This design was run with a modified .lib file in place of the original IHP SG13G2 PDK's. Gate delays, capacitances and power were changed (see the excerpt below), so these are not the results of the original IHP SG13G2. The PDK's .lef, .gds and wire RC files are unchanged.

--- config.mk ---
export PLATFORM = ihp-sg13g2
export DESIGN_NAME = if_fetch_stage
export DESIGN_NICKNAME = d
export VERILOG_FILES = /design/src/rtl/mips_pkg.sv /design/src/rtl/if_skid_buf.sv /design/src/rtl/if_fetch_stage.sv
export SDC_FILE = /design/constraint.sdc
export NUM_CORES = 1
export LEC_CHECK = 0
export ABC_AREA = 1
export BUFFER_PORTS_ARGS = -buffer_cell sg13g2_buf_4
export CORE_AREA = 22 22 191 194
export CTS_CLUSTER_DIAMETER = 40
export DETAILED_ROUTE_END_ITERATION = 7
export DIE_AREA = 0 0 213 216
export GPL_TIMING_DRIVEN = 0
export LIB_FILES = /design/modified/sg13g2_stdcell_typ_1p20V_25C.lib
export PLACE_DENSITY = 0.76
export SETUP_SLACK_MARGIN = 0.15
export SYNTH_ARGS = -nofsm -noshare
export SYNTH_HDL_FRONTEND = slang
export SYNTH_SLANG_ARGS = --single-unit
--- constraint.sdc ---
create_clock -name CLK -period 3 [get_ports CLK]
set_input_delay 0.15 -clock CLK [delete_from_list [all_inputs] [get_ports CLK]]
set_output_delay 0.15 -clock CLK [all_outputs]
set_load 0.05 [all_outputs]
--- src/rtl/mips_pkg.sv ---
// Shared constants and fetch-stage state encoding for the 32-bit MIPS core.
package mips_pkg;

  localparam logic [31:0] PC_INCR   = 32'd4;
  localparam logic [31:0] NOP_INSTR = 32'h0000_0000;

  typedef enum logic [1:0] {
    S_REQ   = 2'd0,
    S_HOLD  = 2'd1,
    S_DRAIN = 2'd2
  } fetch_state_e;

endpackage

--- src/rtl/if_skid_buf.sv ---
// One-entry {instr, pcplus4} holding buffer for a fetch that IF/ID cannot take yet.
module if_skid_buf #(
  parameter int XLEN = 32
) (
  input  logic            CLK,
  input  logic            Reset,
  input  logic            load,
  input  logic            clear,
  input  logic [XLEN-1:0] d_instr,
  input  logic [XLEN-1:0] d_pcplus4,
  output logic            full,
  output logic [XLEN-1:0] q_instr,
  output logic [XLEN-1:0] q_pcplus4
);

  always_ff @(posedge CLK or negedge Reset) begin
    if (!Reset) begin
      full      <= 1'b0;
      q_instr   <= '0;
      q_pcplus4 <= '0;
    end else if (clear) begin
      full      <= 1'b0;
      q_instr   <= '0;
      q_pcplus4 <= '0;
    end else if (load) begin
      full      <= 1'b1;
      q_instr   <= d_instr;
      q_pcplus4 <= d_pcplus4;
    end
  end

endmodule

--- src/rtl/if_fetch_stage.sv ---
// Instruction-fetch stage: imem handshake, PC write enable and IF/ID register.
//   state   | meaning
//   S_REQ   | request at PCResult outstanding; ack delivers to IF/ID or skid
//   S_HOLD  | skid holds a fetched word while decode stalls; no request
//   S_DRAIN | cancelled request still outstanding at drain_addr; ack data dropped
module if_fetch_stage
  import mips_pkg::*;
#(
  parameter int              XLEN      = 32,
  parameter logic [XLEN-1:0] PC_INCR   = mips_pkg::PC_INCR,
  parameter logic [XLEN-1:0] NOP_INSTR = mips_pkg::NOP_INSTR
) (
  input  logic            CLK,
  input  logic            Reset,
  input  logic [XLEN-1:0] PCResult,
  output logic            PC_w_en,
  output logic            imem_req,
  output logic [XLEN-1:0] imem_addr,
  input  logic            imem_ack,
  input  logic [XLEN-1:0] imem_rdata,
  input  logic            redirect,
  input  logic            id_stall,
  output logic [XLEN-1:0] IFID_Instr,
  output logic [XLEN-1:0] IFID_PCPlus4,
  output logic            IFID_Valid
);

  fetch_state_e    state, state_nxt;
  logic [XLEN-1:0] drain_addr;
  logic [XLEN-1:0] pc_plus;
  logic            accept;
  logic            req_raw, pc_w_raw;
  logic            ifid_load, ifid_from_skid;
  logic            skid_load, skid_clear, skid_full;
  logic            drain_load;
  logic [XLEN-1:0] skid_instr, skid_pcplus4;

  assign pc_plus = PCResult + PC_INCR;
  assign accept  = !IFID_Valid || !id_stall;

  if_skid_buf #(.XLEN(XLEN)) u_skid (
    .CLK       (CLK),
    .Reset     (Reset),
    .load      (skid_load),
    .clear     (skid_clear),
    .d_instr   (imem_rdata),
    .d_pcplus4 (pc_plus),
    .full      (skid_full),
    .q_instr   (skid_instr),
    .q_pcplus4 (skid_pcplus4)
  );

  always_ff @(posedge CLK or negedge Reset) begin
    if (!Reset) begin
      state      <= S_REQ;
      drain_addr <= '0;
    end else begin
      state <= state_nxt;
      if (drain_load) drain_addr <= PCResult;
    end
  end

  always_comb begin
    state_nxt      = state;
    req_raw        = 1'b0;
    imem_addr      = PCResult;
    pc_w_raw       = 1'b0;
    ifid_load      = 1'b0;
    ifid_from_skid = 1'b0;
    skid_load      = 1'b0;
    skid_clear     = 1'b0;
    drain_load     = 1'b0;
    case (state)
      S_REQ: begin
        req_raw = 1'b1;
        if (imem_ack) begin
          pc_w_raw = 1'b1;
          if (!redirect) begin
            if (accept) begin
              ifid_load = 1'b1;
            end else begin
              skid_load = 1'b1;
              state_nxt = S_HOLD;
            end
          end
        end else if (redirect) begin
          // The request cannot be withdrawn; remember its address until the ack.
          pc_w_raw   = 1'b1;
          drain_load = 1'b1;
          state_nxt  = S_DRAIN;
        end
      end
      S_HOLD: begin
        if (redirect) begin
          skid_clear = 1'b1;
          pc_w_raw   = 1'b1;
          state_nxt  = S_REQ;
        end else if (!id_stall) begin
          ifid_load      = 1'b1;
          ifid_from_skid = 1'b1;
          skid_clear     = 1'b1;
          state_nxt      = S_REQ;
        end
      end
      S_DRAIN: begin
        req_raw   = 1'b1;
        imem_addr = drain_addr;
        pc_w_raw  = redirect;
        if (imem_ack) state_nxt = S_REQ;
      end
      default: state_nxt = S_REQ;
    endcase
  end

  assign imem_req = req_raw  && Reset;
  assign PC_w_en  = pc_w_raw && Reset;

  always_ff @(posedge CLK or negedge Reset) begin
    if (!Reset) begin
      IFID_Instr   <= NOP_INSTR;
      IFID_PCPlus4 <= '0;
      IFID_Valid   <= 1'b0;
    end else if (redirect) begin
      IFID_Instr <= NOP_INSTR;
      IFID_Valid <= 1'b0;
    end else if (ifid_load) begin
      IFID_Instr   <= ifid_from_skid ? skid_instr   : imem_rdata;
      IFID_PCPlus4 <= ifid_from_skid ? skid_pcplus4 : pc_plus;
      IFID_Valid   <= 1'b1;
    end else if (IFID_Valid && !id_stall) begin
      IFID_Instr <= NOP_INSTR;
      IFID_Valid <= 1'b0;
    end
  end

  // skid_full is implied by state == S_HOLD; kept for visibility in waveforms.
  logic unused_skid_full;
  assign unused_skid_full = skid_full;

endmodule

--- ihp-sg13g2_excerpts/config.mk ---
# Excerpt of ihp-sg13g2/config.mk
# A value set with ?= is a default, which the design's own settings replace.
export DONT_USE_CELLS += \
sg13g2_lgcp_1 \
sg13g2_sighold \
sg13g2_slgcp_1 \
sg13g2_dfrbp_2
export IO_PLACER_V ?= Metal2
export IO_PLACER_H ?= Metal3
export MIN_ROUTING_LAYER    ?= Metal2
export MAX_ROUTING_LAYER    ?= Metal5
--- ihp-sg13g2_excerpts/tech.lef ---
# Excerpt of ihp-sg13g2/lef/sg13g2_tech.lef
LAYER Metal2
  TYPE ROUTING ;
  DIRECTION VERTICAL ;
  PITCH 0.48 ;
  WIDTH 0.20 ;
END Metal2
LAYER Metal3
  TYPE ROUTING ;
  DIRECTION HORIZONTAL ;
  PITCH 0.42 ;
  WIDTH 0.20 ;
END Metal3
LAYER Metal4
  TYPE ROUTING ;
  DIRECTION VERTICAL ;
  PITCH 0.48 ;
  WIDTH 0.20 ;
END Metal4
LAYER Metal5
  TYPE ROUTING ;
  DIRECTION HORIZONTAL ;
  PITCH 0.42 ;
  WIDTH 0.20 ;
END Metal5
# Excerpt of ihp-sg13g2/lef/sg13g2_stdcell.lef
SITE CoreSite
  CLASS CORE ;
  SIZE 0.48 BY 3.78 ;
END CoreSite
--- ihp-sg13g2_excerpts/setRC.tcl ---
# Excerpt of ihp-sg13g2/setRC.tcl
# kohm/um and pF/um, for estimates until the routed wires are extracted.
set_layer_rc -layer Metal2 -resistance 2.53519E-03 -capacitance 1.69121E-04
set_layer_rc -layer Metal3 -resistance 1.54329E-03 -capacitance 1.82832E-04
set_layer_rc -layer Metal4 -resistance 6.31424E-04 -capacitance 1.66454E-04
set_layer_rc -layer Metal5 -resistance 6.84051E-04 -capacitance 8.57431E-05
set_wire_rc -signal -resistance 2.07259E-03 -capacitance 1.73072E-04
set_wire_rc -clock -resistance 2.48603E-03 -capacitance 1.44812E-04
--- ihp-sg13g2_excerpts/modified/cells.lib ---
/* modified .lib (not the original values) */
/* Excerpt of the modified library that the flow read. It holds, for a selection of cell families,
   the type with the most instances after synthesis of the first run. Some cells of the worst setup
   path after layout of the first run are included. Some of that path's arcs have their delay table,
   with only the index points near the path's slews and loads. Of an arc's conditions, only those
   that set its delay on the path are kept. The other tables are samples, cut to their first index
   points. Other cells, attributes and tables are omitted. */
/* /design/modified/sg13g2_stdcell_typ_1p20V_25C.lib (modified) */
library (sg13g2_stdcell_typ_1p20V_25C) {
  delay_model : table_lookup;
  capacitive_load_unit (1,pf);
  leakage_power_unit : "1pW";
  time_unit : "1ns";
  voltage_unit : "1V";
  nom_voltage : 1.2;
  power_lut_template (POWER_7x7ds1) {
    variable_1 : input_transition_time;
    variable_2 : total_output_net_capacitance;
  }
  lu_table_template (TIMING_DELAY_7x7ds1) {
    variable_1 : input_net_transition;
    variable_2 : total_output_net_capacitance;
  }
  power_lut_template (passive_POWER_7x1ds1) {
    variable_1 : input_transition_time;
  }
  cell (sg13g2_a22oi_1) {
    area : 10.8486;
    cell_leakage_power : 213.852;
    pin (Y) {
      direction : "output";
      function : "!((A1*A2)+(B1*B2))";
      timing () {
        related_pin : "A1";
        timing_sense : negative_unate;
        timing_type : combinational;
        cell_rise (TIMING_DELAY_7x7ds1) {
          index_1 ("0.0186, 0.0966");
          index_2 ("0.001, 0.0234, 0.039");
          values ( \
            "0.0659719, 0.226371, 0.336404", \
            "0.100074, 0.267004, 0.377492" \
          );
        }
      }
    }
    pin (A1) {
      direction : "input";
      capacitance : 0.0041278;
    }
    pin (A2) {
      direction : "input";
      capacitance : 0.00411727;
    }
    pin (B1) {
      direction : "input";
      capacitance : 0.00404037;
    }
    pin (B2) {
      direction : "input";
      capacitance : 0.00401047;
    }
  }
  cell (sg13g2_buf_1) {
    area : 7.2576;
    cell_leakage_power : 273.586;
    pin (X) {
      direction : "output";
      function : "A";
    }
    pin (A) {
      direction : "input";
      capacitance : 0.00210495;
    }
  }
  cell (sg13g2_buf_4) {
    area : 14.5152;
    pin (X) {
      direction : "output";
      function : "A";
      timing () {
        related_pin : "A";
        timing_sense : positive_unate;
        timing_type : combinational;
        cell_fall (TIMING_DELAY_7x7ds1) {
          index_1 ("0.0186, 0.0966, 0.174");
          index_2 ("0.001, 0.0936");
          values ( \
            "0.0743091, 0.150709", \
            "0.118816, 0.196415", \
            "0.148185, 0.228267" \
          );
        }
      }
    }
    pin (A) {
      direction : "input";
      capacitance : 0.003443;
    }
  }
  cell (sg13g2_dfrbpq_1) {
    area : 48.9888;
    cell_leakage_power : 903.613;
    pin (Q) {
      direction : "output";
      function : "IQ";
      timing () {
        related_pin : "CLK";
        timing_sense : non_unate;
        timing_type : rising_edge;
        cell_rise (TIMING_DELAY_7x7ds1) {
          index_1 ("0.0186, 0.0966, 0.174");
          index_2 ("0.001, 0.0234, 0.039");
          values ( \
            "0.203206, 0.288023, 0.344334", \
            "0.252048, 0.337613, 0.394074", \
            "0.285418, 0.370825, 0.427272" \
          );
        }
      }
    }
    pin (CLK) {
      direction : "input";
      capacitance : 0.00271429;
      internal_power () {
        rise_power (passive_POWER_7x1ds1) {
          index_1 ("0.0186, 0.0966");
          values ( \
            "0.00927931, 0.00895482" \
          );
        }
      }
    }
    pin (D) {
      direction : "input";
      capacitance : 0.00139123;
    }
    pin (RESET_B) {
      direction : "input";
      capacitance : 0.00498493;
    }
    ff (IQ,IQN) {
      clear : "RESET_B'";
      clocked_on : "CLK";
      next_state : "D";
    }
  }
  cell (sg13g2_dlygate4sd3_1) {
    area : 16.3296;
    pin (X) {
      direction : "output";
      function : "A";
      timing () {
        related_pin : "A";
        timing_sense : positive_unate;
        timing_type : combinational;
        cell_rise (TIMING_DELAY_7x7ds1) {
          index_1 ("0.0186, 0.0966");
          index_2 ("0.001, 0.0234");
          values ( \
            "0.410611, 0.503316", \
            "0.458946, 0.551697" \
          );
        }
      }
    }
    pin (A) {
      direction : "input";
      capacitance : 0.00139663;
    }
  }
  cell (sg13g2_inv_1) {
    area : 5.4432;
    cell_leakage_power : 114.036;
    pin (Y) {
      direction : "output";
      function : "!(A)";
    }
    pin (A) {
      direction : "input";
      capacitance : 0.00295347;
    }
  }
  cell (sg13g2_inv_2) {
    area : 7.2576;
    pin (Y) {
      direction : "output";
      function : "!(A)";
      timing () {
        related_pin : "A";
        timing_sense : negative_unate;
        timing_type : combinational;
        cell_rise (TIMING_DELAY_7x7ds1) {
          index_1 ("0.0186, 0.0966, 0.174, 0.3294");
          index_2 ("0.001, 0.0468");
          values ( \
            "0.0198488, 0.0935753", \
            "0.0373665, 0.140655", \
            "0.0458724, 0.177717", \
            "0.0560265, 0.235417" \
          );
        }
      }
    }
    pin (A) {
      direction : "input";
      capacitance : 0.00584513;
    }
  }
  cell (sg13g2_mux2_1) {
    area : 18.144;
    cell_leakage_power : 460.654;
    pin (X) {
      direction : "output";
      function : "(!S*A0)+(S*A1)";
      timing () {
        related_pin : "A0";
        timing_sense : positive_unate;
        timing_type : combinational;
        cell_rise (TIMING_DELAY_7x7ds1) {
          index_1 ("0.0186, 0.0966");
          index_2 ("0.001, 0.0234, 0.039");
          values ( \
            "0.0676534, 0.128128, 0.16614", \
            "0.0980647, 0.158824, 0.196918" \
          );
        }
      }
    }
    pin (A0) {
      direction : "input";
      capacitance : 0.00325324;
    }
    pin (A1) {
      direction : "input";
      capacitance : 0.00337499;
    }
    pin (S) {
      direction : "input";
      capacitance : 0.00590886;
    }
  }
  cell (sg13g2_nand2_1) {
    area : 7.2576;
    cell_leakage_power : 130.805;
    pin (Y) {
      direction : "output";
      function : "!(A*B)";
      timing () {
        related_pin : "A";
        timing_sense : negative_unate;
        timing_type : combinational;
        cell_rise (TIMING_DELAY_7x7ds1) {
          index_1 ("0.0186, 0.0966, 0.174");
          index_2 ("0.001, 0.0234, 0.039");
          values ( \
            "0.0220365, 0.0842545, 0.126193", \
            "0.0423944, 0.125628, 0.169062", \
            "0.0525539, 0.158409, 0.207031" \
          );
        }
      }
      internal_power () {
        related_pin : "B";
        rise_power (POWER_7x7ds1) {
          index_1 ("0.0186, 0.0966, 0.174");
          index_2 ("0.001, 0.0234, 0.039");
          values ( \
            "0.00164961, 0.00177438, 0.00175351", \
            "0.0015206, 0.00165926, 0.00166365", \
            "0.00161898, 0.00160711, 0.00163849" \
          );
        }
      }
    }
    pin (A) {
      direction : "input";
      capacitance : 0.00268391;
    }
    pin (B) {
      direction : "input";
      capacitance : 0.00276965;
    }
  }
  cell (sg13g2_nand3_1) {
    area : 9.072;
    pin (Y) {
      direction : "output";
      function : "!(A*B*C)";
      timing () {
        related_pin : "A";
        timing_sense : negative_unate;
        timing_type : combinational;
        cell_fall (TIMING_DELAY_7x7ds1) {
          index_1 ("0.0186, 0.0966");
          index_2 ("0.001, 0.0234");
          values ( \
            "0.0426117, 0.174836", \
            "0.067338, 0.210569" \
          );
        }
      }
    }
    pin (A) {
      direction : "input";
      capacitance : 0.00267819;
    }
    pin (B) {
      direction : "input";
      capacitance : 0.00279883;
    }
    pin (C) {
      direction : "input";
      capacitance : 0.00277063;
    }
  }
  cell (sg13g2_nor2_1) {
    area : 7.2576;
    cell_leakage_power : 218.089;
    pin (Y) {
      direction : "output";
      function : "!(A+B)";
      timing () {
        related_pin : "B";
        timing_sense : negative_unate;
        timing_type : combinational;
        cell_rise (TIMING_DELAY_7x7ds1) {
          index_1 ("0.174, 0.3294");
          index_2 ("0.001, 0.0234");
          values ( \
            "0.0932899, 0.312113", \
            "0.115548, 0.389223" \
          );
        }
      }
    }
    pin (A) {
      direction : "input";
      capacitance : 0.00340556;
    }
    pin (B) {
      direction : "input";
      capacitance : 0.00326935;
    }
  }
  cell (sg13g2_o21ai_1) {
    area : 9.072;
    cell_leakage_power : 302.67;
    pin (Y) {
      direction : "output";
      function : "!((A1+A2)*B1)";
      timing () {
        related_pin : "B1";
        timing_sense : negative_unate;
        timing_type : combinational;
        when : "(!A1 * A2)";
        cell_rise (TIMING_DELAY_7x7ds1) {
          index_1 ("0.0186, 0.0966");
          index_2 ("0.001, 0.0234");
          values ( \
            "0.0235902, 0.0934767", \
            "0.0449928, 0.13253" \
          );
        }
      }
      internal_power () {
        related_pin : "B1";
        rise_power (POWER_7x7ds1) {
          index_1 ("0.0186, 0.0966");
          index_2 ("0.001, 0.0234, 0.039");
          values ( \
            "0.00238207, 0.00310443, 0.00309371", \
            "0.00216635, 0.00277245, 0.00282726" \
          );
        }
      }
    }
    pin (A1) {
      direction : "input";
      capacitance : 0.00431558;
    }
    pin (A2) {
      direction : "input";
      capacitance : 0.00427597;
    }
    pin (B1) {
      direction : "input";
      capacitance : 0.00410833;
    }
  }
  cell (sg13g2_xnor2_1) {
    area : 14.5152;
    cell_leakage_power : 514.185;
    pin (Y) {
      direction : "output";
      function : "!(A^B)";
      timing () {
        related_pin : "A";
        timing_sense : non_unate;
        timing_type : combinational;
        cell_rise (TIMING_DELAY_7x7ds1) {
          index_1 ("0.0186, 0.0966");
          index_2 ("0.001, 0.0234");
          values ( \
            "0.0707149, 0.24234", \
            "0.106519, 0.284158" \
          );
        }
      }
    }
    pin (A) {
      direction : "input";
      capacitance : 0.00781429;
    }
    pin (B) {
      direction : "input";
      capacitance : 0.00707275;
    }
  }
}
# results with the modified .lib
-- Use of the excerpt's cells after synthesis of the first run
- cells by type (library cell ; count ; total area (um2)):
    nand2_1 ; 178 ; 1291.9
    dfrbpq_1 ; 163 ; 7985.2
    inv_1 ; 129 ; 702.2
    o21ai_1 ; 128 ; 1161.2
    nand3_1 ; 53 ; 480.8
    buf_1 ; 41 ; 297.6
    mux2_1 ; 37 ; 671.3
    a22oi_1 ; 35 ; 379.7
    xnor2_1 ; 15 ; 217.7
    nor2_1 ; 11 ; 79.8
    buf_4 ; 10 ; 145.2
    inv_2 ; 6 ; 43.5
    types not in the excerpt (11) ; 45 ; 562.5
    all cells ; 851 ; 14018.5

-- Slew, load and delay along the final worst setup path of the first run
Extracted parasitics: loads include the wires, and delays are computed at the effective capacitance, not at the whole load.
- path type: input to register
- input arrival: 0.1500 ns
- arc by arc (library cell ; timing arc ; edges ; wire delay to the input (ns) ; slew at the input (ns) ; load capacitance (pF) ; cell delay (ns)):
    dlygate4sd3_1 ; A to X ; rise to rise ; 0.0000 ; 0.0001 ; 0.0086 ; 0.4306
    buf_4 ; A to X ; rise to rise ; 0.0001 ; 0.0648 ; 0.0183 ; 0.1306
    nand4_1 ; C to Y ; rise to fall ; 0.0002 ; 0.0432 ; 0.0038 ; 0.1061
    buf_4 ; A to X ; fall to fall ; 0.0000 ; 0.0814 ; 0.0239 ; 0.1292
    inv_2 ; A to Y ; fall to rise ; 0.0003 ; 0.0401 ; 0.0042 ; 0.0303
    nand4_1 ; A to Y ; rise to fall ; 0.0000 ; 0.0221 ; 0.0052 ; 0.0893
    buf_4 ; A to X ; fall to fall ; 0.0001 ; 0.0908 ; 0.0133 ; 0.1257
    inv_2 ; A to Y ; fall to rise ; 0.0002 ; 0.0324 ; 0.0034 ; 0.0270
    nand4_1 ; A to Y ; rise to fall ; 0.0000 ; 0.0189 ; 0.0044 ; 0.0815
    buf_4 ; A to X ; fall to fall ; 0.0000 ; 0.0830 ; 0.0183 ; 0.1254
    inv_2 ; A to Y ; fall to rise ; 0.0003 ; 0.0359 ; 0.0039 ; 0.0289
    nand4_1 ; A to Y ; rise to fall ; 0.0000 ; 0.0208 ; 0.0045 ; 0.0835
    buf_4 ; A to X ; fall to fall ; 0.0000 ; 0.0842 ; 0.0181 ; 0.1260
    inv_4 ; A to Y ; fall to rise ; 0.0002 ; 0.0357 ; 0.0030 ; 0.0238
    nand4_1 ; A to Y ; rise to fall ; 0.0000 ; 0.0157 ; 0.0186 ; 0.1902
    inv_2 ; A to Y ; fall to rise ; 0.0003 ; 0.2224 ; 0.0103 ; 0.0787
    nand4_1 ; A to Y ; rise to fall ; 0.0001 ; 0.0647 ; 0.0067 ; 0.1157
    buf_4 ; A to X ; fall to fall ; 0.0001 ; 0.1082 ; 0.0237 ; 0.1422
    inv_4 ; A to Y ; fall to rise ; 0.0003 ; 0.0410 ; 0.0038 ; 0.0257
    nand4_1 ; A to Y ; rise to fall ; 0.0000 ; 0.0176 ; 0.0161 ; 0.1719
    nor2_1 ; B to Y ; fall to rise ; 0.0003 ; 0.1977 ; 0.0071 ; 0.1584
    nand2_1 ; A to Y ; rise to fall ; 0.0000 ; 0.1384 ; 0.0038 ; 0.0730
    nand2_1 ; A to Y ; fall to rise ; 0.0000 ; 0.0522 ; 0.0080 ; 0.0532
    nand3_1 ; A to Y ; rise to fall ; 0.0001 ; 0.0460 ; 0.0052 ; 0.0768
    o21ai_1 ; B1 to Y ; fall to rise ; 0.0000 ; 0.0902 ; 0.0027 ; 0.0499
- arrival: 2.8266 ns
- data required time: 3.2604 ns
- slack: 0.4337 ns

# results with the modified .lib
==> results of run 1 <==
[layout make-up]
class                           count  area (sq um)
Fill cell                        1300          9030
Sequential cell                   163          7990
Multi-Input combinational cell    494          4680
Timing Repair Buffer              320          4090
Clock buffer                       49          1500
Inverter                          137           767
Buffer                             57           584
Clock inverter                      3          16.3
[metrics by stage]
stage	util, %	power [mW]
floorplan	-	3.72
global placement	57.0	4.12
detailed placement	58.8	4.17
CTS	67.9	6.39
global route	68.5	6.60
finish	68.5	6.39
[state kept, by name, summed over array words and instances, names as in the netlist]
name,count
IFID_Instr,32
IFID_PCPlus4,32
drain_addr,32
u_skid.q_instr,32
u_skid.q_pcplus4,32
state,2
IFID_Valid,1
[path summary, 6_finish.rpt]
kind,startpoint,endpoint,slack [ns],depth (start not counted)
worst max-delay path,PCResult[6],u_skid.q_pcplus4[30],0.43,25
worst min-delay path,redirect,IFID_Valid,0.02,4
worst max register to register,state[1],IFID_Instr[12],0.66,13
worst min register to register,u_skid.q_pcplus4[28],u_skid.q_pcplus4[28],0.35,2
max in group asynchronous,Reset,IFID_Instr[16],1.93,5
min in group asynchronous,Reset,u_skid.q_instr[15],0.34,3
[routing by layer]
metal   wire, um  track usage (%)  vias up  share of wire (%)
Metal1         -                -     3622                  -
Metal2     19400             27.0     3400                 52
Metal3     16000             16.2      228                 43
Metal4      1520            0.484        2                4.1
Metal5        10                0        -              0.027
[critical path, cell delays in order]
cell and delay, ns:
dlygate4sd3_1 0.43, buf_4 0.13, nand4_1 0.11, buf_4 0.13
inv_2 0.03, nand4_1 0.09, buf_4 0.13, inv_2 0.03
nand4_1 0.08, buf_4 0.13, inv_2 0.03, nand4_1 0.08
buf_4 0.13, inv_4 0.02, nand4_1 0.19, inv_2 0.08
nand4_1 0.12, buf_4 0.14, inv_4 0.03, nand4_1 0.17
nor2_1 0.16, nand2_1 0.07, nand2_1 0.05, nand3_1 0.08
o21ai_1 0.05
[cells by family after synthesis]
logic type,Yosys count
AOI/OAI and AO/OA,164
xor gates and xnor gates,16
and+or+nand+nor,275
DFF,163
muxes,39
buffers and inverters,194
[synthesized netlist by cell type, drive strengths merged, types with 11 or more instances]
library cell	n	share of area, %
xnor2	15	1.6
inv	137	5.5
nor2	13	0.72
buf	57	4.2
nand2b	15	0.97
a22oi	35	2.7
nand4	11	0.85
nand2	181	9.4
o21ai	128	8.3
nand3	53	3.4
dfrbpq	163	57
mux2	39	5.1
[placed cells by master, fill, tap and decap left out, drive strengths merged, types with 3 or more instances in the layout]
master,instances
xnor2,15
nand4,11
nand2b,15
dlygate4sd3,64
mux2,39
a22oi,35
buf,359
dfrbpq,163
nand2,181
dlygate4sd2,3
nand3,53
inv,140
o21ai,128
nor2,13
[what timing repair did]
action	in CTS	in global routing
hold endpoints to repair	107	0
hold buffers	67	0
setup buffers	0	21
setup endpoints to repair	0	16
resized for setup	0	4
[power by group through the flow]
stage                     sequential [mW]  clock [mW]  combinational, mW
final                                3.10        2.17               1.13
after global routing                 3.12        2.27               1.21
after CTS                            3.09        2.17               1.12
after detailed placement             3.11           0               1.06
after global placement               3.10           0               1.02
after floorplan                      3.27           0              0.452
==> PnR_summary.wiki, run 1 <==
{| class="wikitable"
! Metric !! Value
|-
| Outcome || finished with violations
|-
| Failing checks || max-fanout violations
|-
| Area Overhead vs Synth || 40.0%
|-
| Initial drt markers || 374
|-
| Nets@finish || 1291
|-
| Arrival @ worst endpoint || 2.83 ns
|-
| Clock root buffer master || buf_8
|-
| Number of max-fanout violations in the final report || 1
|-
| Combinational fraction of design power || 17.6%
|-
| Row cnt || 45
|-
| Maximum capacitance violations || 0
|-
| Register clock-pin slew on the reported worst setup and hold paths || 0.03 ns
|-
| Number of hold violations in the final report || 0
|-
| Post-DP Area || 16900 sq um
|-
| Total leakage power || 1490 nW
|-
| Count of placed standard cells in the final layout, fillers left out || 1223
|-
| Initial antenna violation count || 0
|-
| Warnings, synthesis || 1
|-
| H-tree Lvls || 5
|-
| Average instance area after synthesis || 16.5 sq um
|-
| Share of layout cells above drive strength 1 || 19.5%
|-
| Total global routing overflow || 0
|-
| Achievable frequency || 390 MHz
|-
| Worst hold slack after final layout || 0.0222 ns
|-
| Power per Cell Area || 326 nW/um^2
|-
| Antenna diodes || 0
|-
| Share of total power consumed by net switching || 24.1%
|-
| Clock sink count || 163
|-
| Cell area after layout || 19600 sq um
|-
| Xor/xnor cell area share of the yosys netlist || 1.66%
|-
| First-pass iteration count of the detailed router || 4
|-
| Count of pins on the block boundary || 168
|-
| Final critical-path share of the clock period || 85.5%
|-
| Routed wire length || 36900 um
|-
| Sequential group share of total power || 48.4%
|-
| DR WL/cell || 30.2 um
|-
| Post-synth net total || 920
|-
| Setup violators final || 0
|-
| Compound-cell area share of the yosys netlist || 11.1%
|-
| Die height || 216 um
|-
| Clock tree from TritonCTS || done
|-
| Endpoint required time on the critical path || 3.26 ns
|-
| Total number of tap cells || 0
|-
| Largest net degree at the start of global routing || 17
|-
| Share of synthesized area occupied by flip-flops and latches || 57.0%
|-
| Worst hold-check path type || input port to register
|-
| Max IR drop VDD || 4.76 mV
|-
| Place WS || 0.182 ns
|-
| Worst Slack Setup Final || 0.434 ns
|-
| Floorplan die width || 213 um
|-
| Cell Area, Synth || 14000 sq um
|-
| Number of antenna-violating nets in the routed design || 0
|-
| # DRC || 0
|-
| Number of cells after detailed placement || 1083
|-
| Clock power share || 34.0%
|-
| Final count of pins violating max slew || 0
|-
| Global placement routability congestion || 0.562
|-
| Post-synthesis instance total || 851
|-
| Synthesized-area fraction occupied by and/or/nand/nor cells || 15.6%
|-
| Inserted Clock Buffers || 49
|-
| Setup skew after layout || 0.0111 ns
|-
| Element type at the critical path start || input port
|-
| Internal portion of total power || 4.85 mW
|-
| Net Switching || 1.54 mW
|-
| Flip-flop cell with the highest count after synthesis || dfrbpq_1
|-
| CP max FO || 5
|-
| Library cells used by synthesis || 23
|-
| RSZ-0062 raised after global routing || no
|-
| Wire length of the first global-routing pass || 55800 um
|-
| Setup TNS Final || 0 ns
|-
| Buffers added on ports || 159
|-
| Die outline area || 46000 sq um
|-
| Clock latency on the worst-skew pair || 0.44 ns
|-
| Total vias in the final route || 7252
|-
| Number of global-route vias before repair || 7399
|-
| Flops & latches, synth || 163
|-
| Placed wire-length estimate || 26900 um
|-
| Mux share of post-synthesis cell area || 5.07%
|-
| Max-slew headroom || 82.4%
|-
| Combinational family with the most area after synthesis || simple AND/OR/NAND/NOR gates
|-
| Worst setup path category || input port to register
|-
| Final period demand of the worst path || 2.57 ns
|-
| Buffers from clock root to sink, at most || 3
|-
| Core outline area || 28700 sq um
|-
| DR vias/cell || 5.93
|-
| Aggregate global-route resource usage || 10.6%
|-
| Effective utilization at floorplan || 48.9%
|-
| Type of element capturing the critical path || register
|-
| Worst-margin pin slew || 0.442 ns
|}
(Power assumes the default switching activity.)
==> run 2, diff against run 1 <==
--- a/config.mk
+++ b/config.mk
@@ -5,12 +5,12 @@
 export SDC_FILE = /design/constraint.sdc
 export NUM_CORES = 1
 export LEC_CHECK = 0
-export ABC_AREA = 1
+export ABC_AREA = 0
 export BUFFER_PORTS_ARGS = -buffer_cell sg13g2_buf_4
-export CORE_AREA = 22 22 191 194
+export CORE_AREA = 22 22 190 193
 export CTS_CLUSTER_DIAMETER = 40
 export DETAILED_ROUTE_END_ITERATION = 7
-export DIE_AREA = 0 0 213 216
+export DIE_AREA = 0 0 212 215
 export GPL_TIMING_DRIVEN = 0
 export LIB_FILES = /design/modified/sg13g2_stdcell_typ_1p20V_25C.lib
 export PLACE_DENSITY = 0.76
# results with the modified .lib
==> run 2 against run 1 <==
Against the previous run:
- the run still ends with max-fanout violations unresolved
- cell count down 14%
- clock-buffer cell count unchanged
- sequential share of layout area increased by 1.7 points
- synthesized area down 1.7%
- global-route usage is 0.65 points lower
- largest power group unchanged
==> PnR_summary.wiki, run 2 <==
{| class="wikitable"
! Metric !! Value
|-
| Number of max-fanout violations in the final report || 1 (unchanged)
|-
| Commonest non-fill, non-tap cell in the layout || dfrbpq_1
|-
| Most Frequent Cell on Critical Path || buf_1
|-
| Total vias in the final route || 6583 (-9.2%)
|-
| Die outline area || 45600 sq um (-0.93%)
|-
| Outcome || finished with violations
|-
| Worst-margin pin slew || 0.396 ns (-0.0454 ns)
|-
| Final critical-path share of the clock period || 74.5% (-11 points)
|-
| First-pass iteration count of the detailed router || 4 (unchanged)
|-
| Largest net degree at the start of global routing || 17 (unchanged)
|-
| Buffers from clock root to sink, at most || 3 (unchanged)
|-
| Share of synthesized area occupied by flip-flops and latches || 57.9% (+0.98 points)
|-
| Synthesized-area fraction occupied by and/or/nand/nor cells || 7.91% (-7.7 points)
|-
| Worst path max stage delay || 0.32 ns (-0.11 ns)
|-
| Sequential cell area || 7990 sq um (unchanged)
|-
| Final period demand of the worst path || 2.23 ns (-0.333 ns)
|-
| Effective utilization at floorplan || 48.4% (-0.54 points)
|-
| Area leader, netlist || dfrbpq_1
|-
| Count of placed standard cells in the final layout, fillers left out || 1047 (-14%)
|-
| Nets@finish || 1115 (-14%)
|-
| Hold path startpoint || PCResult[20]
|-
| Total number of tap cells || 0 (unchanged)
|-
| Setup skew after layout || 0.00593 ns (-0.00515 ns)
|-
| Critical-path cell list || buf_2, nor2b_1, buf_1, buf_1, buf_1, mux2_2, buf_4
|-
| Global placement routability congestion || 0.566 (+0.82%)
|-
| Buffers and inverters on the worst path || 5 (-8)
|-
| Failing checks || max-fanout violations
|-
| Area Overhead vs Synth || 36.6%
|-
| Floorplan die width || 212 um (-0.47%)
|-
| Post-synthesis instance total || 723 (-15%)
|-
| Share of layout cells above drive strength 1 || 21.0% (+1.5 points)
|-
| Total global routing overflow || 0 (unchanged)
|-
| Placed wire-length estimate || 24900 um (-7.6%)
|-
| Number of global-route vias before repair || 6945 (-6.1%)
|-
| Number of antenna-violating nets in the routed design || 0 (unchanged)
|-
| Maximum capacitance violations || 0 (unchanged)
|-
| Register clock-pin slew on the reported worst setup and hold paths || 0.03 ns (about the same)
|-
| Setup TNS Final || 0 ns (unchanged)
|-
| Top area cells in the synthesized netlist || dfrbpq_1 (58%), mux2_1 (7.9%), a22oi_1 (7.6%), o21ai_1 (5.8%), inv_1 (3.0%)
|-
| DR WL/cell || 32.1 um (+6.4%)
|-
| Clock tree from TritonCTS || done
|-
| Worst setup path category || register to output port
|-
| Most frequent cells after synthesis || dfrbpq_1 (163), a22oi_1 (97), o21ai_1 (88)
|-
| Combinational family with the most area after synthesis || compound AO/OA/AOI/OAI gates
|-
| Reg2reg start || state[0]
|-
| Flip-flop cell with the highest count after synthesis || dfrbpq_1
|-
| Row cnt || 45 (unchanged)
|-
| Slowest-stage cell, CP || buf_1
|-
| Metal4 routed wirelength || 764 um (-50%)
|-
| Compound-cell area share of the yosys netlist || 14.2% (+3.1 points)
|-
| Library cells used by synthesis || 29 (+26%)
|-
| Mux share of post-synthesis cell area || 8.62% (+3.5 points)
|-
| Post-route Metal2 wirelength || 17700 um (-8.7%)
|-
| Leading cell types in the layout, fill and taps excluded || dfrbpq_1 (163), buf_4 (147), buf_1 (125)
|-
| Element type at the critical path start || register
|-
| Warnings, synthesis || 1 (unchanged)
|-
| Start point of the critical path || state[1]
|-
| Count of pins on the block boundary || 168 (unchanged)
|-
| Arrival @ worst endpoint || 2.08 ns (-0.75 ns)
|-
| Setup repair bufs after CTS || 0 (unchanged)
|-
| Achievable frequency || 448 MHz (+15%)
|-
| Die height || 215 um (-0.46%)
|-
| Initial antenna violation count || 0 (unchanged)
|-
| Share of the synthesized area in the top cell type || 57.9% (+0.98 points)
|-
| Number of cells after detailed placement || 937 (-13%)
|-
| Total leakage power || 1550 nW (+4.1%)
|-
| RSZ-0062 raised after global routing || no
|-
| Endpoint required time on the critical path || 2.85 ns (-0.41 ns)
|-
| Routed wire length || 33600 um (-8.9%)
|-
| Core outline area || 28500 sq um (-0.57%)
|-
| Setup violators final || 0 (unchanged)
|-
| Post-synth net total || 792 (-14%)
|-
| Library cell with the highest instance count after synthesis || dfrbpq_1
|-
| Top cell family by delay on the critical path || buffers and inverters
|-
| CP max FO || 8 (+3)
|-
| Max IR drop VDD || 10.7 mV (+130%)
|-
| Multi-input combinational cell area || 4660 sq um (-0.54%)
|-
| Cell Area, Synth || 13800 sq um (-1.7%)
|-
| Type of element capturing the critical path || output port
|-
| Clock latency on the worst-skew pair || 0.44 ns (about the same)
|-
| Worst hold-check path type || input port to register
|-
| Power per Cell Area || 338 nW/um^2 (+3.7%)
|-
| H-tree Lvls || 5 (unchanged)
|-
| Number of hold violations in the final report || 0 (unchanged)
|-
| Buffers added on ports || 142 (-11%)
|-
| Clock root buffer master || buf_8
|-
| Wire length of the first global-routing pass || 50700 um (-9.0%)
|-
| Layout fillers || 1316 (+1.2%)
|-
| # DRC || 0 (unchanged)
|-
| Aggregate global-route resource usage || 9.96% (-0.65 points)
|-
| Max-slew headroom || 84.2% (+1.8 points)
|-
| Flops & latches, synth || 163 (unchanged)
|-
| DR vias/cell || 6.29 (+6.0%)
|-
| Metal3 wire len || 15100 um (-5.4%)
|-
| Final count of pins violating max slew || 0 (unchanged)
|-
| Xor/xnor cell area share of the yosys netlist || 3.05% (+1.4 points)
|-
| Initial drt markers || 272 (-27%)
|-
| Clock sink count || 163 (unchanged)
|-
| Inserted Clock Buffers || 49 (unchanged)
|-
| Average instance area after synthesis || 19.1 sq um (+16%)
|-
| Antenna diodes || 0 (unchanged)
|}
run 2: cell count changes in the layout (fill, tap and decap cells not counted), moves of 12 or more:
cell,delta
nand3_1,-38
a22oi_1,+62
xor2_1,+21
nor2b_1,+14
inv_1,-54
mux2_1,+23
nand2_1,-124
nand2b_1,-12
o21ai_1,-40
buf_4,-21
run 2: routing by layer:
metal,track usage [%],part of all wire (%),vias to the layer above
Metal4,0.0199,2.3,3
Metal2,25.1,53,3147
Metal5,0,0.10,-
Metal1,-,-,3291
Metal3,15.8,45,142
run 2: kinds of logic (layout without fill, tap and decap cells):
| group | count (synthesis) | count (layout) |
|---|---|---|
| AO/OA/AOI/OAI | 193 | 193 |
| flip-flops | 163 | 163 |
| buffers and inverters | 150 | 474 |
| AND/OR/NAND/NOR | 123 | 123 |
| multiplexers | 65 | 65 |
| XOR/XNOR | 29 | 29 |
run 2: final cells by class:
type	count	share of cell area [%]
inverter	75	2.17
buffer	75	3.90
clock inverter	3	0.0867
timing repair buffer	272	18.7
sequential	163	42.4
clock buffer	49	7.98
multi-input combinational	410	24.7
run 2: worst reg2reg max path, delay by kind of cell, from the launching register on:
family	cells	stage delay (ns)
buffers and inverters	6	1.15
AOI/OAI and AO/OA	2	0.21
and+or+nand+nor	2	0.47
DFF	1	0.22
run 2: report_power, final:
group          switching [mW]  total, mW  internal [mW]
logic                   0.662       1.10          0.434
registers               0.158       3.10           2.94
clock network           0.712       2.17           1.46
total                    1.53       6.36           4.83
run 2: repair_timing:
item | in CTS | in global routing
resized for setup | 0 | 0
hold buffers | 58 | 0
setup endpoints to repair | 0 | 0
endpoints found under the hold margin | 94 | 0
run 2: path summary, 6_finish.rpt:
path,depth (start not counted),end,slack (ns)
min in group asynchronous,2,u_skid.q_instr[5],0.17
worst max-delay path,7,imem_addr[5],0.77
worst max register to register,10,IFID_Instr[3],0.78
worst min register to register,2,drain_addr[30],0.35
max in group asynchronous,4,drain_addr[10],2.03
worst min-delay path,2,drain_addr[20],0.03
run 2: per-stage QoR:
step | utilization [%] | total power [mW] | worst slack [ns] | hold WS, ns | instance area [sq um]
final | 66.1 | 6.36 | 0.766 | 0.0331 | 18800
after global routing | 66.1 | 6.58 | 0.565 | 0.0150 | 18800
after CTS | 66.1 | 6.38 | 0.733 | 0.00753 | 18800
after detailed placement | 57.4 | 4.16 | 0.739 | 0.321 | 16400
after global placement | 55.6 | 4.11 | 0.941 | 0.327 | 15800
after floorplan | - | 3.73 | 1.29 | 0.276 | 13800
==> run 3, diff against run 2 <==
==> constraint.sdc (replaced) <==
create_clock -name CLK -period 2.19 [get_ports CLK]
set_input_delay 0.1095 -clock CLK [delete_from_list [all_inputs] [get_ports CLK]]
set_output_delay 0.1095 -clock CLK [all_outputs]
set_load 0.05 [all_outputs]
# results with the modified .lib
==> run 3 against run 2 <==
Against the previous run:
- the flow still finishes with violations (max-fanout violations)
- sequential cell count did not move
- critical path type unchanged
- hold slack improved by 0.0049 ns
- sequential power is 37% higher
- via count shrank 0.21%
- clock-buffer cell count unchanged
- largest power group unchanged
- total power grew 37%
- critical endpoint unchanged
- die area did not move
- first-iteration DRC count grew 14%
==> PnR_summary.wiki, run 3 (synthesis gave the netlist of run 2 again) <==
{| class="wikitable"
! Metric !! Value
|-
| Hold Path Sink || state[0]
|-
| Max-slew headroom || 84.2% (about the same)
|-
| DR vias/cell || 6.23 (-0.97%)
|-
| Share of layout cells above drive strength 1 || 22.6% (+1.5 points)
|-
| Buffers added on ports || 142 (unchanged)
|-
| Inserted Clock Buffers || 49 (unchanged)
|-
| Failing checks || max-fanout violations
|-
| Layout fillers || 1295 (-1.6%)
|-
| # DRC || 0 (unchanged)
|-
| Type of element capturing the critical path || output port
|-
| Worst Reg2Reg Path Length in Cells || 9 (-1)
|-
| Die height || 215 um (unchanged)
|-
| Row cnt || 45 (unchanged)
|-
| Number of global-route vias before repair || 6986 (+0.59%)
|-
| Multi-input combinational cell area || 4680 sq um (+0.39%)
|-
| Routed wire length || 33900 um (+0.87%)
|-
| Total leakage power || 1540 nW (-0.56%)
|-
| Cell area after layout || 19100 sq um (+1.1%)
|-
| Hold path startpoint || id_stall
|-
| Clock latency on the worst-skew pair || 0.44 ns (about the same)
|-
| Largest net degree at the start of global routing || 17 (unchanged)
|-
| Die outline area || 45600 sq um (unchanged)
|-
| Minimum setup slack among reg-to-reg paths || 0.31 ns (-0.47 ns)
|-
| Core outline area || 28500 sq um (unchanged)
|-
| Buffers from clock root to sink, at most || 3 (unchanged)
|-
| CP max FO || 8 (unchanged)
|-
| Clock tree from TritonCTS || done
|-
| Reg2reg start || state[0]
|-
| Initial antenna violation count || 0 (unchanged)
|-
| Endpoint required time on the critical path || 2.08 ns (-0.77 ns)
|-
| Achievable frequency || 527 MHz
|-
| Final critical-path share of the clock period || 86.6%
|-
| Count of placed standard cells in the final layout, fillers left out || 1055 (+0.76%)
|-
| Maximum capacitance violations || 0 (unchanged)
|-
| Setup skew after layout || 0.00669 ns (+0.000763 ns)
|-
| Hold Path Stages || 3 (+1)
|-
| Sequential cell area || 7990 sq um (unchanged)
|-
| Worst setup path category || register to output port
|-
| H-tree Lvls || 5 (unchanged)
|-
| Area Overhead vs Synth || 38.2%
|-
| Initial drt markers || 310 (+14%)
|-
| RSZ-0062 raised after global routing || no
|-
| Post-DP Area || 16400 sq um (unchanged)
|-
| Aggregate global-route resource usage || 10.0% (+0.058 points)
|-
| Total global routing overflow || 0 (unchanged)
|-
| Arrival @ worst endpoint || 1.79 ns (-0.29 ns)
|-
| Wire length of the first global-routing pass || 51100 um (+0.64%)
|-
| Total vias in the final route || 6569 (-0.21%)
|-
| Placed wire-length estimate || 24900 um (unchanged)
|-
| Count of pins on the block boundary || 168 (unchanged)
|-
| Antenna diodes || 0 (unchanged)
|-
| Setup violators final || 0 (unchanged)
|-
| Place WS || -0.0712 ns (-0.810 ns)
|-
| Worst Slack Setup Final || 0.293 ns (-0.474 ns)
|-
| Outcome || finished with violations
|-
| Max IR drop VDD || 14.6 mV (+36%)
|-
| Floorplan die width || 212 um (unchanged)
|-
| Effective utilization at floorplan || 48.4% (unchanged)
|-
| Register clock-pin slew on the reported worst setup and hold paths || 0.03 ns (about the same)
|-
| Number of max-fanout violations in the final report || 1 (unchanged)
|-
| Global placement routability congestion || 0.566 (unchanged)
|-
| Clock sink count || 163 (unchanged)
|-
| Number of hold violations in the final report || 0 (unchanged)
|-
| Worst-margin pin slew || 0.397 ns (+0.000569 ns)
|-
| Element type at the critical path start || register
|-
| Nets@finish || 1123 (+0.72%)
|-
| Commonest non-fill, non-tap cell in the layout || dfrbpq_1
|-
| Clock root buffer master || buf_8
|-
| Power per Cell Area || 459 nW/um^2 (+36%)
|-
| Number of antenna-violating nets in the routed design || 0 (unchanged)
|-
| Leading cell types in the layout, fill and taps excluded || dfrbpq_1 (163), buf_4 (148), buf_1 (112)
|-
| Total number of tap cells || 0 (unchanged)
|-
| DR WL/cell || 32.1 um (+0.11%)
|-
| First-pass iteration count of the detailed router || 4 (unchanged)
|-
| Number of cells after detailed placement || 937 (unchanged)
|-
| Worst hold slack after final layout || 0.0379 ns (+0.00486 ns)
|-
| Final period demand of the worst path || 1.90 ns
|-
| Final core utilization || 66.9% (+0.75 points)
|-
| Worst hold-check path type || input port to register
|-
| Endpoint of the most critical register-to-register path || u_skid.q_instr[20]
|-
| Final count of pins violating max slew || 0 (unchanged)
|}
-- run 3: metrics by stage --
step           power [mW]  TNS (ns)
4_1_cts              8.74         0
3_5_place_dp         5.70    -0.690
6_report             8.74         0
3_3_place_gp         5.64         0
5_1_grt              9.03         0
2_1_floorplan        5.11         0
-- run 3: routing by layer --
metal / wire, um / track usage [%] / vias to the layer above / share of wire [%]
Metal1: - / - / 3306 / -
Metal2: 17900 / 25.3 / 3128 / 53
Metal3: 15200 / 15.8 / 135 / 45
Metal4: 803 / 0.0199 / 0 / 2.4
Metal5: 0 / 0 / - / 0
-- run 3: worst max-delay path by stage --
stage | start | endpoint | slack [ns] | cells past startpoint
2_1_floorplan | IFID_Valid | IFID_Instr[0] | 0.48 | 8
3_3_place_gp | IFID_Valid | IFID_Instr[13] | 0.13 | 8
3_5_place_dp | IFID_Valid | IFID_Instr[11] | -0.07 | 9
4_1_cts | state[0] | IFID_Instr[7] | 0.16 | 9
5_1_grt | state[1] | imem_addr[18] | 0.16 | 7
6_report | state[1] | imem_addr[5] | 0.29 | 7
-- run 3: where the power goes --
part | switching, mW | internal [mW]
clock | 0.974 | 2.00
sequential | 0.218 | 4.03
combinational | 0.912 | 0.609
-- run 3: layout make-up --
| type | count | share of cell area [%] |
|---|---|---|
| timing repair buffer | 280 | 19.5 |
| clock buffer | 49 | 7.90 |
| clock inverter | 3 | 0.0857 |
| inverter | 75 | 2.14 |
| buffer | 75 | 3.90 |
| sequential | 163 | 41.9 |
| multi-input combinational | 410 | 24.5 |
-- run 3: repair_timing --
action,in CTS,in global routing
gates resized for setup,10,15
endpoints found under the hold margin,109,0
endpoints found under the setup margin,96,97
cloned,0,0
pin swaps,0,1
setup buffers,0,1
hold buffers,65,0
-- run 3: critical path, stage by stage (launching register included) --
cell      delay (ns)
dfrbpq_1        0.22
buf_2           0.13
nor2b_1         0.18
buf_4           0.19
buf_1           0.19
buf_8           0.16
mux2_2          0.16
buf_4           0.13
